===== src/rtl/enc_expgob.sv =====
// rtl/enc_expgob.sv - serial order-0 Exp-Golomb encoder, one codeword bit per transfer
// Optional ENC_SIGNED_MAP_EN: treat data_i as signed and apply the se(v) mapping.
module enc_expgob #(
    parameter int DATA_W = 8,
    parameter int CNT_W  = $clog2(2*DATA_W+2)
) (
    input  logic              clk,
    input  logic              rst_n,
    input  logic              start_i,
    input  logic [DATA_W-1:0] data_i,
    output logic              ready_o,
    output logic              bit_o,
    output logic              bit_vld_o,
    input  logic              bit_rdy_i,
    output logic              last_o,
    output logic [CNT_W-1:0]  len_o,
    output logic [CNT_W-1:0]  idx_o
);

    typedef enum logic [1:0] {S_IDLE, S_PREFIX, S_SUFFIX} state_t;

    state_t             r_state;
    logic [DATA_W:0]    r_x;
    logic [CNT_W-1:0]   r_n;
    logic [CNT_W-1:0]   r_cnt;
    logic [DATA_W:0]    w_x;
    logic [CNT_W-1:0]   w_n;
    logic               w_xfer;
    logic [CNT_W-1:0]   w_idx_dec;

    function automatic logic [CNT_W-1:0] f_msb(input logic [DATA_W:0] x);
        f_msb = '0;
        for (int i = 0; i <= DATA_W; i++) begin
            if (x[i]) f_msb = CNT_W'(i);
        end
    endfunction

    function automatic logic f_bit(input logic [DATA_W:0] x, input logic [CNT_W-1:0] sel);
        logic [DATA_W:0] t;
        t     = x >> sel;
        f_bit = t[0];
    endfunction

`ifdef ENC_SIGNED_MAP_EN
    // x = mapped+1: k>0 gives 2k, k<=0 gives 2|k|+1; |k| of the most negative value still fits DATA_W bits
    logic [DATA_W-1:0] w_mag;
    logic              w_nonpos;
    assign w_mag    = (~data_i) + {{(DATA_W-1){1'b0}}, 1'b1};
    assign w_nonpos = data_i[DATA_W-1] | (data_i == '0);
    assign w_x      = w_nonpos ? {w_mag, 1'b1} : {data_i, 1'b0};
`else
    assign w_x = {1'b0, data_i} + {{DATA_W{1'b0}}, 1'b1};
`endif

    assign w_n       = f_msb(w_x);
    assign w_xfer    = bit_vld_o & bit_rdy_i;
    assign w_idx_dec = idx_o - {{(CNT_W-1){1'b0}}, 1'b1};

    always_ff @(posedge clk or negedge rst_n) begin
        if (!rst_n) begin
            r_state   <= S_IDLE;
            r_x       <= '0;
            r_n       <= '0;
            r_cnt     <= '0;
            ready_o   <= 1'b1;
            bit_o     <= 1'b0;
            bit_vld_o <= 1'b0;
            last_o    <= 1'b0;
            len_o     <= '0;
            idx_o     <= '0;
        end else begin
            case (r_state)
                S_IDLE: begin
                    if (start_i) begin
                        r_x       <= w_x;
                        r_n       <= w_n;
                        r_cnt     <= w_n;
                        len_o     <= {w_n[CNT_W-2:0], 1'b1};
                        ready_o   <= 1'b0;
                        bit_vld_o <= 1'b1;
                        if (w_n != '0) begin
                            r_state <= S_PREFIX;
                            bit_o   <= 1'b0;
                            idx_o   <= '0;
                            last_o  <= 1'b0;
                        end else begin
                            r_state <= S_SUFFIX;
                            bit_o   <= w_x[0];
                            idx_o   <= '0;
                            last_o  <= 1'b1;
                        end
                    end
                end
                S_PREFIX: begin
                    if (w_xfer) begin
                        if (r_cnt == {{(CNT_W-1){1'b0}}, 1'b1}) begin
                            r_state <= S_SUFFIX;
                            bit_o   <= f_bit(r_x, r_n);
                            idx_o   <= r_n;
                            last_o  <= (r_n == '0);
                        end else begin
                            r_cnt <= r_cnt - {{(CNT_W-1){1'b0}}, 1'b1};
                        end
                    end
                end
                S_SUFFIX: begin
                    if (w_xfer) begin
                        if (idx_o == '0) begin
                            r_state   <= S_IDLE;
                            ready_o   <= 1'b1;
                            bit_vld_o <= 1'b0;
                            bit_o     <= 1'b0;
                            last_o    <= 1'b0;
                        end else begin
                            idx_o  <= w_idx_dec;
                            bit_o  <= f_bit(r_x, w_idx_dec);
                            last_o <= (w_idx_dec == '0);
                        end
                    end
                end
                default: r_state <= S_IDLE;
            endcase
        end
    end

endmodule


===== config.mk =====
export PLATFORM = ihp-sg13g2
export DESIGN_NAME = enc_expgob
export DESIGN_NICKNAME = d
export VERILOG_FILES = /design/src/rtl/enc_expgob.sv
export SDC_FILE = /design/constraint.sdc
export NUM_CORES = 1
export LEC_CHECK = 0
export BUFFER_PORTS_ARGS = -buffer_cell sg13g2_buf_4
export CORE_ASPECT_RATIO = 0.7
export CORE_MARGIN = 20
export CORE_UTILIZATION = 25
export DETAILED_ROUTE_END_ITERATION = 12
export PLACE_DENSITY = 0.51
export SYNTH_ARGS = -nofsm -noshare
export SYNTH_HDL_FRONTEND = slang
export SYNTH_SLANG_ARGS = --single-unit

===== constraint.sdc =====
create_clock -name clk -period 1.7 [get_ports clk]
set_clock_uncertainty 0.2 [all_clocks]
set_input_delay 0.085 -clock clk [delete_from_list [all_inputs] [get_ports clk]]
set_output_delay 0.085 -clock clk [all_outputs]
set_load 0.005 [all_outputs]

==> summary.md, run 1 <==
| Metric | Value |
|---|---|
| Number of sinks handled by clock tree synthesis | 29 |
| WL Metal4 | 75 um |
| Die height | roughly 140 um |
| Crit. End Element | flop |
| Net count of the mapped netlist | around 230 |
| Total congestion overflow after global routing | 0 |
| Number of antenna violations at the first check in global routing | 0 |
| Synthesized flop and latch total | 29 |
| Max-fanout violation count | 0 |
| Post-route non-filler standard cell count | 268 |
| Final RePlAce weighted congestion | 0.480 |
| Global-route usage over all layers | a little under 4% |
| Count of pins on the block boundary | 26 |
| Period utilization | a little over nine tenths |
| Highest attainable clock frequency | between 600 and 700 MHz |
| Total standard cell area after synthesis | 0.00339 mm2 |
| Net total in the final layout | between 200 and 300 |
| Data required time at the worst endpoint | about 1600 ps |
| Wl on Metal2 | 2960 um |
| Maximum buffer depth of the clock tree | 2 |
| Worst hold path class | input pin to flop |
| Synth warnings | 1 |
| Count of standard-cell rows | 25 |
| Total Wirelength | roughly 6800 um |
| Drt wl/cell | 25.3 um |
| Footprint of the flip-flops and latches | about 0.0014 mm2 |
| Area of the core region | between 0.01 and 0.015 mm2 |
| Syn Area/Cell | approximately 15 um2 |
| Starting density of the core | 25.9% |
| Largest net degree at the start of global routing | 9 |
| CTS H-tree lvls | 3 |
| Via Count | 1,697 |
| End of the worst hold path | r_x[3] |
| Pre-Repair DR Iteration Count | 4 |
| Worst hold path stage count | 4 |
| Final setup vio count | 0 |
| WP data arrival | between 1000 and 1500 ps |
| Max rail drop VDD | between 6 and 7 mV |
| Worst-path fanout max | 6 |
| Worst Path Class, Setup | input pin to flop |
| Area of the die | 0.0246 mm2 |
| Post-detailed-placement half-perimeter wirelength | about 5300 um |
| Capturing point of the worst reg2reg path | r_cnt[3] |
| Number of buffers added on ports | 25 |
| Number of antenna diodes | 0 |
| R2R depth | 7 |
| Worst max-slew margin expressed relative to the limit | between 80% and 90% |
| Footprint of the multi-input gates | 0.00174 mm2 |
| Worst setup SP type | input pin |
| Cell area power density | around 770 mW/mm2 |
| First-pass GRT wire length | 10,900 um |
| Most frequent cells in the layout | 29 x o21ai_1, 29 x dfrbpq_1, 25 x buf_4 |
| Metal3 Routed Length | between 3000 and 4000 um |
| Routed via count divided by cell count | between 6 and 7 |
| Critical Path Source | data_i[4] |
| Sequential cell area fraction in the yosys report | around two fifths |
| Count of unresolved DRC violations after routing | 0 |
| CTS resizes | 0 |
| Number of filler instances in the final layout | 889 |
| Number of cells after detailed placement | 250 |
| Later-pin clock latency in the skew report | 170 ps |
| Status | finished clean |
| Vias in the first global route | around 1,800 |
| Count of unique library cells instantiated by Yosys | 35 |
| Minimum period implied by the final worst setup slack | ~1600 ps |
| RSZ-0062 raised after global routing | no |
| Well-Tap Cells | 0 |
| Ratio of cells with drive above 1 in the final layout | between 10% and 20% |
| Reg2reg setup slack | 250 ps |
| CTS tree | done |
| Horizontal die dimension | 179 um |
| Antenna Violating Nets Remaining | 0 |
| Setup TNS | 0 ps |
| Clk slew on worst S/H paths | ~30 ps |
| Final Hold Vio Count | 0 |
| Standby leakage power | ~580 nW |
| Post-CTS setup-driven buffer insertion count | 0 |
| Final Slew Violations | 0 |
| Area Overhead vs Synth | 20.2% |
| CTS root buf | buf_8 |
| Hold wc startpoint | data_i[3] |
| Post-synthesis instance total | 220 |
| Power Total | 3.15 mW |
| Measured slew at the worst slew-check pin | approximately 320 ps |
| Max-Cap Viols | 0 |
| DRC violation total after the first TritonRoute iteration | 86 |
| Cts bufs inserted | 9 |
| Layout Utilization | between 30% and 40% |
| Startpoint of the worst register-to-register path | r_state[0] |
synth_stat cells:
master | instances | area share (%)
buf_4 | 2 | 0.86
and4_2 | 1 | 0.48
xor2_1 | 1 | 0.43
a22oi_1 | 8 | 2.6
nand3_1 | 11 | 2.9
and2_1 | 7 | 1.9
dfrbpq_1 | 29 | 42
o21ai_1 | 29 | 7.8
mux2_2 | 1 | 0.59
nand2b_1 | 5 | 1.3
nand4_1 | 1 | 0.32
nor2_2 | 1 | 0.32
buf_2 | 6 | 1.6
mux2_1 | 9 | 4.8
buf_8 | 1 | 0.70
a21o_1 | 5 | 1.9
nand2_1 | 17 | 3.6
a21o_2 | 1 | 0.43
a21oi_1 | 9 | 2.4
buf_1 | 5 | 1.1
a221oi_1 | 5 | 2.1
nor4_1 | 3 | 0.96
nor2_1 | 10 | 2.1
and3_1 | 1 | 0.37
and4_1 | 1 | 0.43
or4_1 | 1 | 0.43
inv_1 | 16 | 2.6
nand3b_1 | 2 | 0.75
mux4_1 | 2 | 2.2
nor3_1 | 13 | 3.5
a21oi_2 | 1 | 0.43
or2_1 | 1 | 0.27
nor4_2 | 2 | 1.3
nor2b_1 | 6 | 1.6
xnor2_1 | 7 | 3.0
logic make-up after synthesis:
| kind of cell | after synthesis | share of synthesized area [%] |
|---|---|---|
| buffers and inverters | 30 | 6.80 |
| DFF | 29 | 41.9 |
| muxes | 12 | 7.65 |
| xor gates and xnor gates | 8 | 3.42 |
| and+or+nand+nor | 83 | 22.6 |
| AOI/OAI and AO/OA | 58 | 17.6 |
per-layer routing:
metal	global-route usage (%)	part of all wire (%)
Metal4	0	1.1
Metal5	0	0
Metal3	7.87	55
Metal2	7.71	44
power by group:
part           switching, mW  internal [mW]  total, mW
Clock                  0.215          0.393      0.608
Combinational          0.533          0.532       1.06
Sequential             0.185           1.29       1.47
Total                  0.933           2.21       3.15
what timing repair did:
item                                    in CTS  in global routing
endpoints found under the setup margin       0                  0
hold buffers                                 6                  0
endpoints found under the hold margin        8                  0
flip-flops by register name, indices dropped and copies added, names as in the netlist:
signal	flops
ready_o	1
r_cnt	5
r_state	2
last_o	1
r_n	1
bit_vld_o	1
len_o	4
idx_o	5
bit_o	1
r_x	8
per-stage QoR:
step           cell area (um2)  worst slack [ps]  hold WS (ps)
6_report                  4080              87.6          20.9
3_5_place_dp              3750               243          66.4
3_3_place_gp              3750               201          67.1
2_1_floorplan             3390               356         -33.6
4_1_cts                   4080              69.1          18.0
5_1_grt                   4080              11.6          32.5
worst max-delay path by stage:
stage                     cells after the start        to  slack, ps
after floorplan                               7  idx_o[3]        360
after global placement                        7    last_o        200
after detailed placement                      8    last_o        240
after CTS                                     8    last_o         70
after global routing                          8    last_o         10
final                                         8    last_o         90
layout make-up:
type                            count  share of cell area, %
Multi-Input combinational cell    161                   42.7
Sequential cell                    29                   34.9
Timing Repair Buffer               50                   14.7
Clock buffer                        9                   5.21
Inverter                           16                   2.14
Clock inverter                      3                  0.401
critical path: stages:
cell and delay (ps):
dlygate4sd3_1 360, buf_4 90, nor4_1 240, nand2_1 230, inv_1 120, a22oi_1 100, a21oi_1 120, mux2_2 130
No activity file was read; power rests on OpenSTA's default activity.
==> run 2: changes to the inputs <==
--- a/config.mk
+++ b/config.mk
@@ -5,6 +5,7 @@
 export SDC_FILE = /design/constraint.sdc
 export NUM_CORES = 1
 export LEC_CHECK = 0
+export ABC_AREA = 1
 export BUFFER_PORTS_ARGS = -buffer_cell sg13g2_buf_4
 export CORE_ASPECT_RATIO = 0.7
 export CORE_MARGIN = 20
==> summary.md, run 2 <==
| Metric | Value |
|---|---|
| Sequential cell area fraction in the yosys report | between 40 and 50% |
| Standby leakage power | approximately 530 nW |
| Clk slew on worst S/H paths | around 40 ps |
| Routed via count divided by cell count | about 5.7 |
| Final Slew Violations | 0 |
| Later-pin clock latency in the skew report | 230 ps |
| Setup TNS | 0 ps |
| Highest attainable clock frequency | 615 MHz |
| Crit-path cells | dlygate4sd3_1 > buf_4 > nand2_1 > nand2_1 > dlygate4sd3_1 > nand2_2 > nand2_2 > nand3_1 > nor2b_2 > nand3_1 > a21oi_1 |
| Post-synthesis instance total | between 200 and 250 |
| Synthesized flop and latch total | 29 |
| Number of filler instances in the final layout | approximately 820 |
| Count of unique library cells instantiated by Yosys | 26 |
| Most instantiated flip-flop cell in the synthesis netlist | dfrbpq_1 |
| Crit path max-delay cell type | dlygate4sd3_1 |
| Worst setup SP type | input pin |
| Top cell types by occurrence after synthesis | 47 x nand2_1, 29 x dfrbpq_1, 28 x inv_1, 25 x nor2_1, 22 x a21oi_1 |
| Data required time at the worst endpoint | ~1600 ps |
| Final setup vio count | 0 |
| Area Overhead vs Synth | 27.0% |
| Sequential group share of total power | roughly 66% |
| Syn Area/Cell | around 13 um2 |
| Worst Path Class, Setup | input pin to flop |
| CTS H-tree lvls | 3 |
| Status | finished clean |
| Largest regs | r_x: 8 flops, idx_o: 5 flops, r_cnt: 5 flops |
| WP data arrival | roughly 1500 ps |
| Cell area power density | about 330 mW/mm2 |
| Pre-Repair DR Iteration Count | 4 |
| Count of unresolved DRC violations after routing | 0 |
| Worst hold path class | input pin to flop |
| Main area contributors after synthesis | dfrbpq_1 45%, nand2_1 11%, a21oi_1 6.3% |
| Total standard cell area after synthesis | around 0.0032 mm2 |
| Period utilization | between 90% and 100% |
| Worst setup timing slack at the placement stage | about 210 ps |
| Area share of the largest cell type after synthesis | between 40 and 50% |
| Net total in the final layout | about 320 |
| Worst path setup slack after routing | around 75 ps |
| Number of antenna diodes | 0 |
| Largest net degree at the start of global routing | 9 |
| Count of pins on the block boundary | 26 |
| Synth warnings | 1 |
| Max rail drop VDD | ~4.4 mV |
| Starting density of the core | a little over a quarter |
| Horizontal die dimension | between 150 and 200 um |
| Vias in the first global route | around 1,800 |
| Largest register by flop count | r_x |
| Total Wirelength | slightly below 7000 um |
| Measured slew at the worst slew-check pin | approximately 230 ps |
| Number of antenna violations at the first check in global routing | 0 |
| Area of the die | between 0.02 and 0.025 mm2 |
| Post-detailed-placement half-perimeter wirelength | roughly 5300 um |
| Leading cell type in the layout, fill and taps excluded | nand2_1 |
| Max-fanout violation count | 0 |
| Cts bufs inserted | 9 |
| Maximum buffer depth of the clock tree | 2 |
| Leading area contributor after synthesis | dfrbpq_1 |
| Number of sinks handled by clock tree synthesis | 29 |
| First-pass GRT wire length | around 11,000 um |
| CTS tree | done |
| Crit. End Element | flop |
| Final Hold Vio Count | 0 |
| Internal Pwr Total | around 1.1 mW |
| Via Count | around 1,700 |
| Largest stage delay, worst path | approximately 390 ps |
| Minimum period implied by the final worst setup slack | around 1600 ps |
| Global-route usage over all layers | 4.17% |
| CTS root buf | buf_4 |
| Area of the core region | 0.0122 mm2 |
| Switching component of the power | roughly 220 uW |
| Number of buffers added on ports | 25 |
| Net count of the mapped netlist | 250 |
| Part of the total power dissipated in combinational logic | 5.6% |
| Worst max-slew margin expressed relative to the limit | a little over 90% |
| Power Total | approximately 1.3 mW |
| Die height | 134 um |
| Total congestion overflow after global routing | 0 |
| Worst-path fanout max | 4 |
| Count of standard-cell rows | 24 |
| Final RePlAce weighted congestion | 0.484 |
| DRC violation total after the first TritonRoute iteration | 90 |
| Leading cell type by number of instances after synthesis | nand2_1 |
| Sw Share | between 15 and 20% |
| Max-Cap Viols | 0 |
| Most frequent cells in the layout | 45 x nand2_1, 34 x buf_4, 31 x inv_1 |
| Ratio of cells with drive above 1 in the final layout | 15.3% |
| Flip-flop count of the largest register, all copies and words added | 8 |
| Post-route worst hold slack | around 75 ps |
| Well-Tap Cells | 0 |
| Drt wl/cell | 21.9 um |
| Antenna Violating Nets Remaining | 0 |
| Proportion of power drawn by the clock network | 28.3% |
[run 2: cell count changes after synthesis, moves of 5 or more]
cell      previous run  this run
nand2_1             17        47
nor2_1              10        25
a21oi_1              9        22
inv_1               16        28
o21ai_1             29        18
nand3_1             11        20
mux2_1               9         1
and2_1               7         1
a221oi_1             5         0
buf_2                6         1
nor2b_1              6         1
nor3_1              13         8
[run 2: per-stage QoR]
step           area [um2]  instances  utilization (%)
2_1_floorplan        3180        238                -
3_3_place_gp         3620        274             29.7
3_5_place_dp         3620        274             29.7
4_1_cts              3960        298             32.5
5_1_grt              4030        307             33.1
6_report             4030        307             33.1
[run 2: area by class of cell]
type | instances | area [um2] | area share, %
sequential | 29 | 1420 | 35.2
timing repair buffer | 61 | 731 | 18.1
multi-input combinational | 175 | 1570 | 38.9
clock buffer | 9 | 131 | 3.24
clock inverter | 3 | 16.3 | 0.405
inverter | 30 | 167 | 4.14
[run 2: power by group through the flow]
stage               Sequential, mW  Clock (mW)  Combinational [mW]
finish                       0.890       0.381              0.0754
global route                 0.889       0.422              0.0838
CTS                          0.890       0.388              0.0702
detailed placement           0.900           0              0.0537
global placement             0.900           0              0.0537
floorplan                    0.901           0              0.0213
[run 2: per-layer routing]
metal   global-route usage [%]  vias to the layer above  wire length, um
Metal1                       -                      952                -
Metal5                       0                        -                0
Metal2                    8.04                      772             2790
Metal4                   0.119                        0              119
Metal3                    8.41                       20             3820
[run 2: path summary, 6_finish.rpt]
kind	cells after the start	start	slack, ps	endpoint
min in group asynchronous	2	rst_n	240	idx_o[1]
setup reg to reg	9	r_state[1]	260	bit_o
setup / recovery	11	data_i[1]	80	last_o
hold / removal	5	bit_rdy_i	80	bit_vld_o
max in group asynchronous	4	rst_n	660	r_cnt[1]
hold reg to reg	1	len_o[0]	80	len_o[0]
[run 2: kinds of logic after synthesis]
| logic type | synth area share [%] |
|---|---|
| xor gates and xnor gates | 2.29 |
| DFF | 44.7 |
| AOI/OAI and AO/OA | 14.3 |
| and+or+nand+nor | 31.9 |
| buffers and inverters | 6.23 |
| muxes | 0.571 |
[run 2: repair_timing]
item | CTS | global route
hold endpoints to repair | 17 | 0
hold buffers | 12 | 0
resized for setup | 0 | 5
setup buffers | 0 | 9
endpoints found under the setup margin | 0 | 6
[run 2: worst max-delay path: cells and delay by family]
family          cells  cell delay, ps
compound gates      1             100
simple gates        7             520
buf+inv             3             830
==> run 3: changes to the inputs <==
--- a/config.mk
+++ b/config.mk
@@ -12,6 +12,7 @@
 export CORE_UTILIZATION = 25
 export DETAILED_ROUTE_END_ITERATION = 12
 export PLACE_DENSITY = 0.51
+export RECOVER_POWER = 100
 export SYNTH_ARGS = -nofsm -noshare
 export SYNTH_HDL_FRONTEND = slang
 export SYNTH_SLANG_ARGS = --single-unit
==> summary.md, run 3 (synthesis results as in run 2) <==
| Metric | Value |
|---|---|
| Status | finished clean |
| Number of filler instances in the final layout | between 800 and 900 |
| Data required time at the worst endpoint | about 1600 ps |
| Total Wirelength | 6720 um |
| Total congestion overflow after global routing | 0 |
| Final setup vio count | 0 |
| Vias in the first global route | between 1,500 and 2,000 |
| Area of the die | 0.0235 mm2 |
| Layout Utilization | 32.9% |
| WP data arrival | about 1500 ps |
| Worst-path fanout max | 4 |
| Ratio of cells with drive above 1 in the final layout | a little under a tenth |
| Worst Path Class, Setup | input pin to flop |
| Horizontal die dimension | 175 um |
| Largest regs | r_x: 8 flops, idx_o: 5 flops, r_cnt: 5 flops |
| Count of standard-cell rows | 24 |
| Largest register by flop count | r_x |
| Power Total | approximately 1.3 mW |
| Startpoint of the worst register-to-register path | r_state[1] |
| Die height | about 130 um |
| CTS root buf | buf_4 |
| Most frequent cells in the layout | 47 x nand2_1, 32 x inv_1, 29 x dfrbpq_1 |
| Area Overhead vs Synth | 26.5% |
| Cts bufs inserted | 9 |
| CTS H-tree lvls | 3 |
| Crit. End Element | flop |
| Area of the core region | between 0.01 and 0.015 mm2 |
| Worst max-slew margin expressed relative to the limit | just over 90% |
| Standby leakage power | approximately 530 nW |
| Post-detailed-placement half-perimeter wirelength | roughly 5300 um |
| Critical Path Source | data_i[1] |
| Count of unresolved DRC violations after routing | 0 |
| Post-route worst hold slack | 74.4 ps |
| Number of antenna violations at the first check in global routing | 0 |
| First-pass GRT wire length | between 10,000 and 15,000 um |
| Starting density of the core | between 20% and 30% |
| Drt wl/cell | around 22 um |
| Max-fanout violation count | 0 |
| Final Hold Vio Count | 0 |
| Pre-Repair DR Iteration Count | 4 |
| Period utilization | 95.6% |
| Number of antenna diodes | 0 |
| Post-route non-filler standard cell count | a little over 300 |
| DRC violation total after the first TritonRoute iteration | between 80 and 90 |
| Via Count | 1,750 |
| CTS tree | done |
| Count of pins on the block boundary | 26 |
| Number of cells after detailed placement | approximately 270 |
| Largest net degree at the start of global routing | 9 |
| Cell area power density | ~340 mW/mm2 |
| Max-Cap Viols | 0 |
| Final RePlAce weighted congestion | 0.484 |
| Routed via count divided by cell count | 5.70 |
| Final Slew Violations | 0 |
| Highest attainable clock frequency | 615 MHz |
| Antenna Violating Nets Remaining | 0 |
| Later-pin clock latency in the skew report | between 200 and 250 ps |
| Net total in the final layout | between 300 and 400 |
| Hold wc startpoint | len_o[0] |
| Global-route usage over all layers | roughly 4.2% |
| Worst hold path class | flop to flop |
| Max rail drop VDD | approximately 4.4 mV |
| Flip-flop count of the largest register, all copies and words added | 8 |
| Measured slew at the worst slew-check pin | ~230 ps |
| Maximum buffer depth of the clock tree | 2 |
| Number of sinks handled by clock tree synthesis | 29 |
| Clk slew on worst S/H paths | approximately 50 ps |
| Leading cell type in the layout, fill and taps excluded | nand2_1 |
| Number of buffers added on ports | 25 |
| Minimum period implied by the final worst setup slack | 1630 ps |
| Well-Tap Cells | 0 |
| Worst setup SP type | input pin |
run 3: changes by cell type in the layout (fill, tap and decap cells not counted), moves of 2 or more:
cell           before  now
nand2_2             6    4
nand2_1            45   47
buf_1              23   25
buf_4              34   19
dlygate4sd2_1       2   16
run 3: worst paths after layout:
kind                            depth (start not counted)       end  slack (ps)
worst max-delay path                                   11    last_o          70
worst min-delay path                                    1  len_o[0]          70
worst max register to register                          9  idx_o[1]         160
worst min register to register                          1  len_o[0]          70
max in group asynchronous                               4  r_cnt[1]         560
min in group asynchronous                               2  idx_o[1]         330
run 3: metal layers:
| layer | part of all wire, % | routed length, um | vias to the layer above | GRT usage, % |
|---|---|---|---|---|
| Metal2 | 42 | 2790 | 770 | 8.04 |
| Metal4 | 2.2 | 145 | 0 | 0.119 |
| Metal3 | 56 | 3780 | 27 | 8.41 |
| Metal5 | 0 | 0 | - | 0 |
| Metal1 | - | - | 953 | - |
run 3: area by class of cell:
type                    instances  area (um2)  area share, %
multi-input cells             175        1560           38.9
flip-flops and latches         29        1420           35.4
repair buffers                 61         722           18.0
inverters                      30         165           4.11
clock buffers                   9         131           3.25
clock inverters                 3        16.3          0.407
run 3: stage by stage:
stage / worst slack (ps) / TNS (ps) / instance area (um2)
2_1_floorplan: 422 / 0 / 3180
3_3_place_gp: 228 / 0 / 3620
3_5_place_dp: 205 / 0 / 3620
4_1_cts: 19.3 / 0 / 3960
5_1_grt: -30.2 / -74.0 / 4020
6_report: 74.5 / 0 / 4020
run 3: what timing repair did:
action,CTS,global route
hold buffers,12,0
hold endpoints to repair,17,0
gates resized for setup,0,5
setup endpoints to repair,0,6
setup buffers,0,9
run 3: critical path: stages:
cell and delay [ps]:
dlygate4sd3_1 360, buf_4 80, nand2_1 50, nand2_1 50
dlygate4sd3_1 390, nand2_2 50, nand2_2 50, nand3_1 40
nor2b_2 150, nand3_1 130, a21oi_1 100
run 3: report_power, final:
group	switching, mW	internal (mW)
Clock	0.182	0.199
Sequential	0	0.890
Combinational	0.0350	0.0395
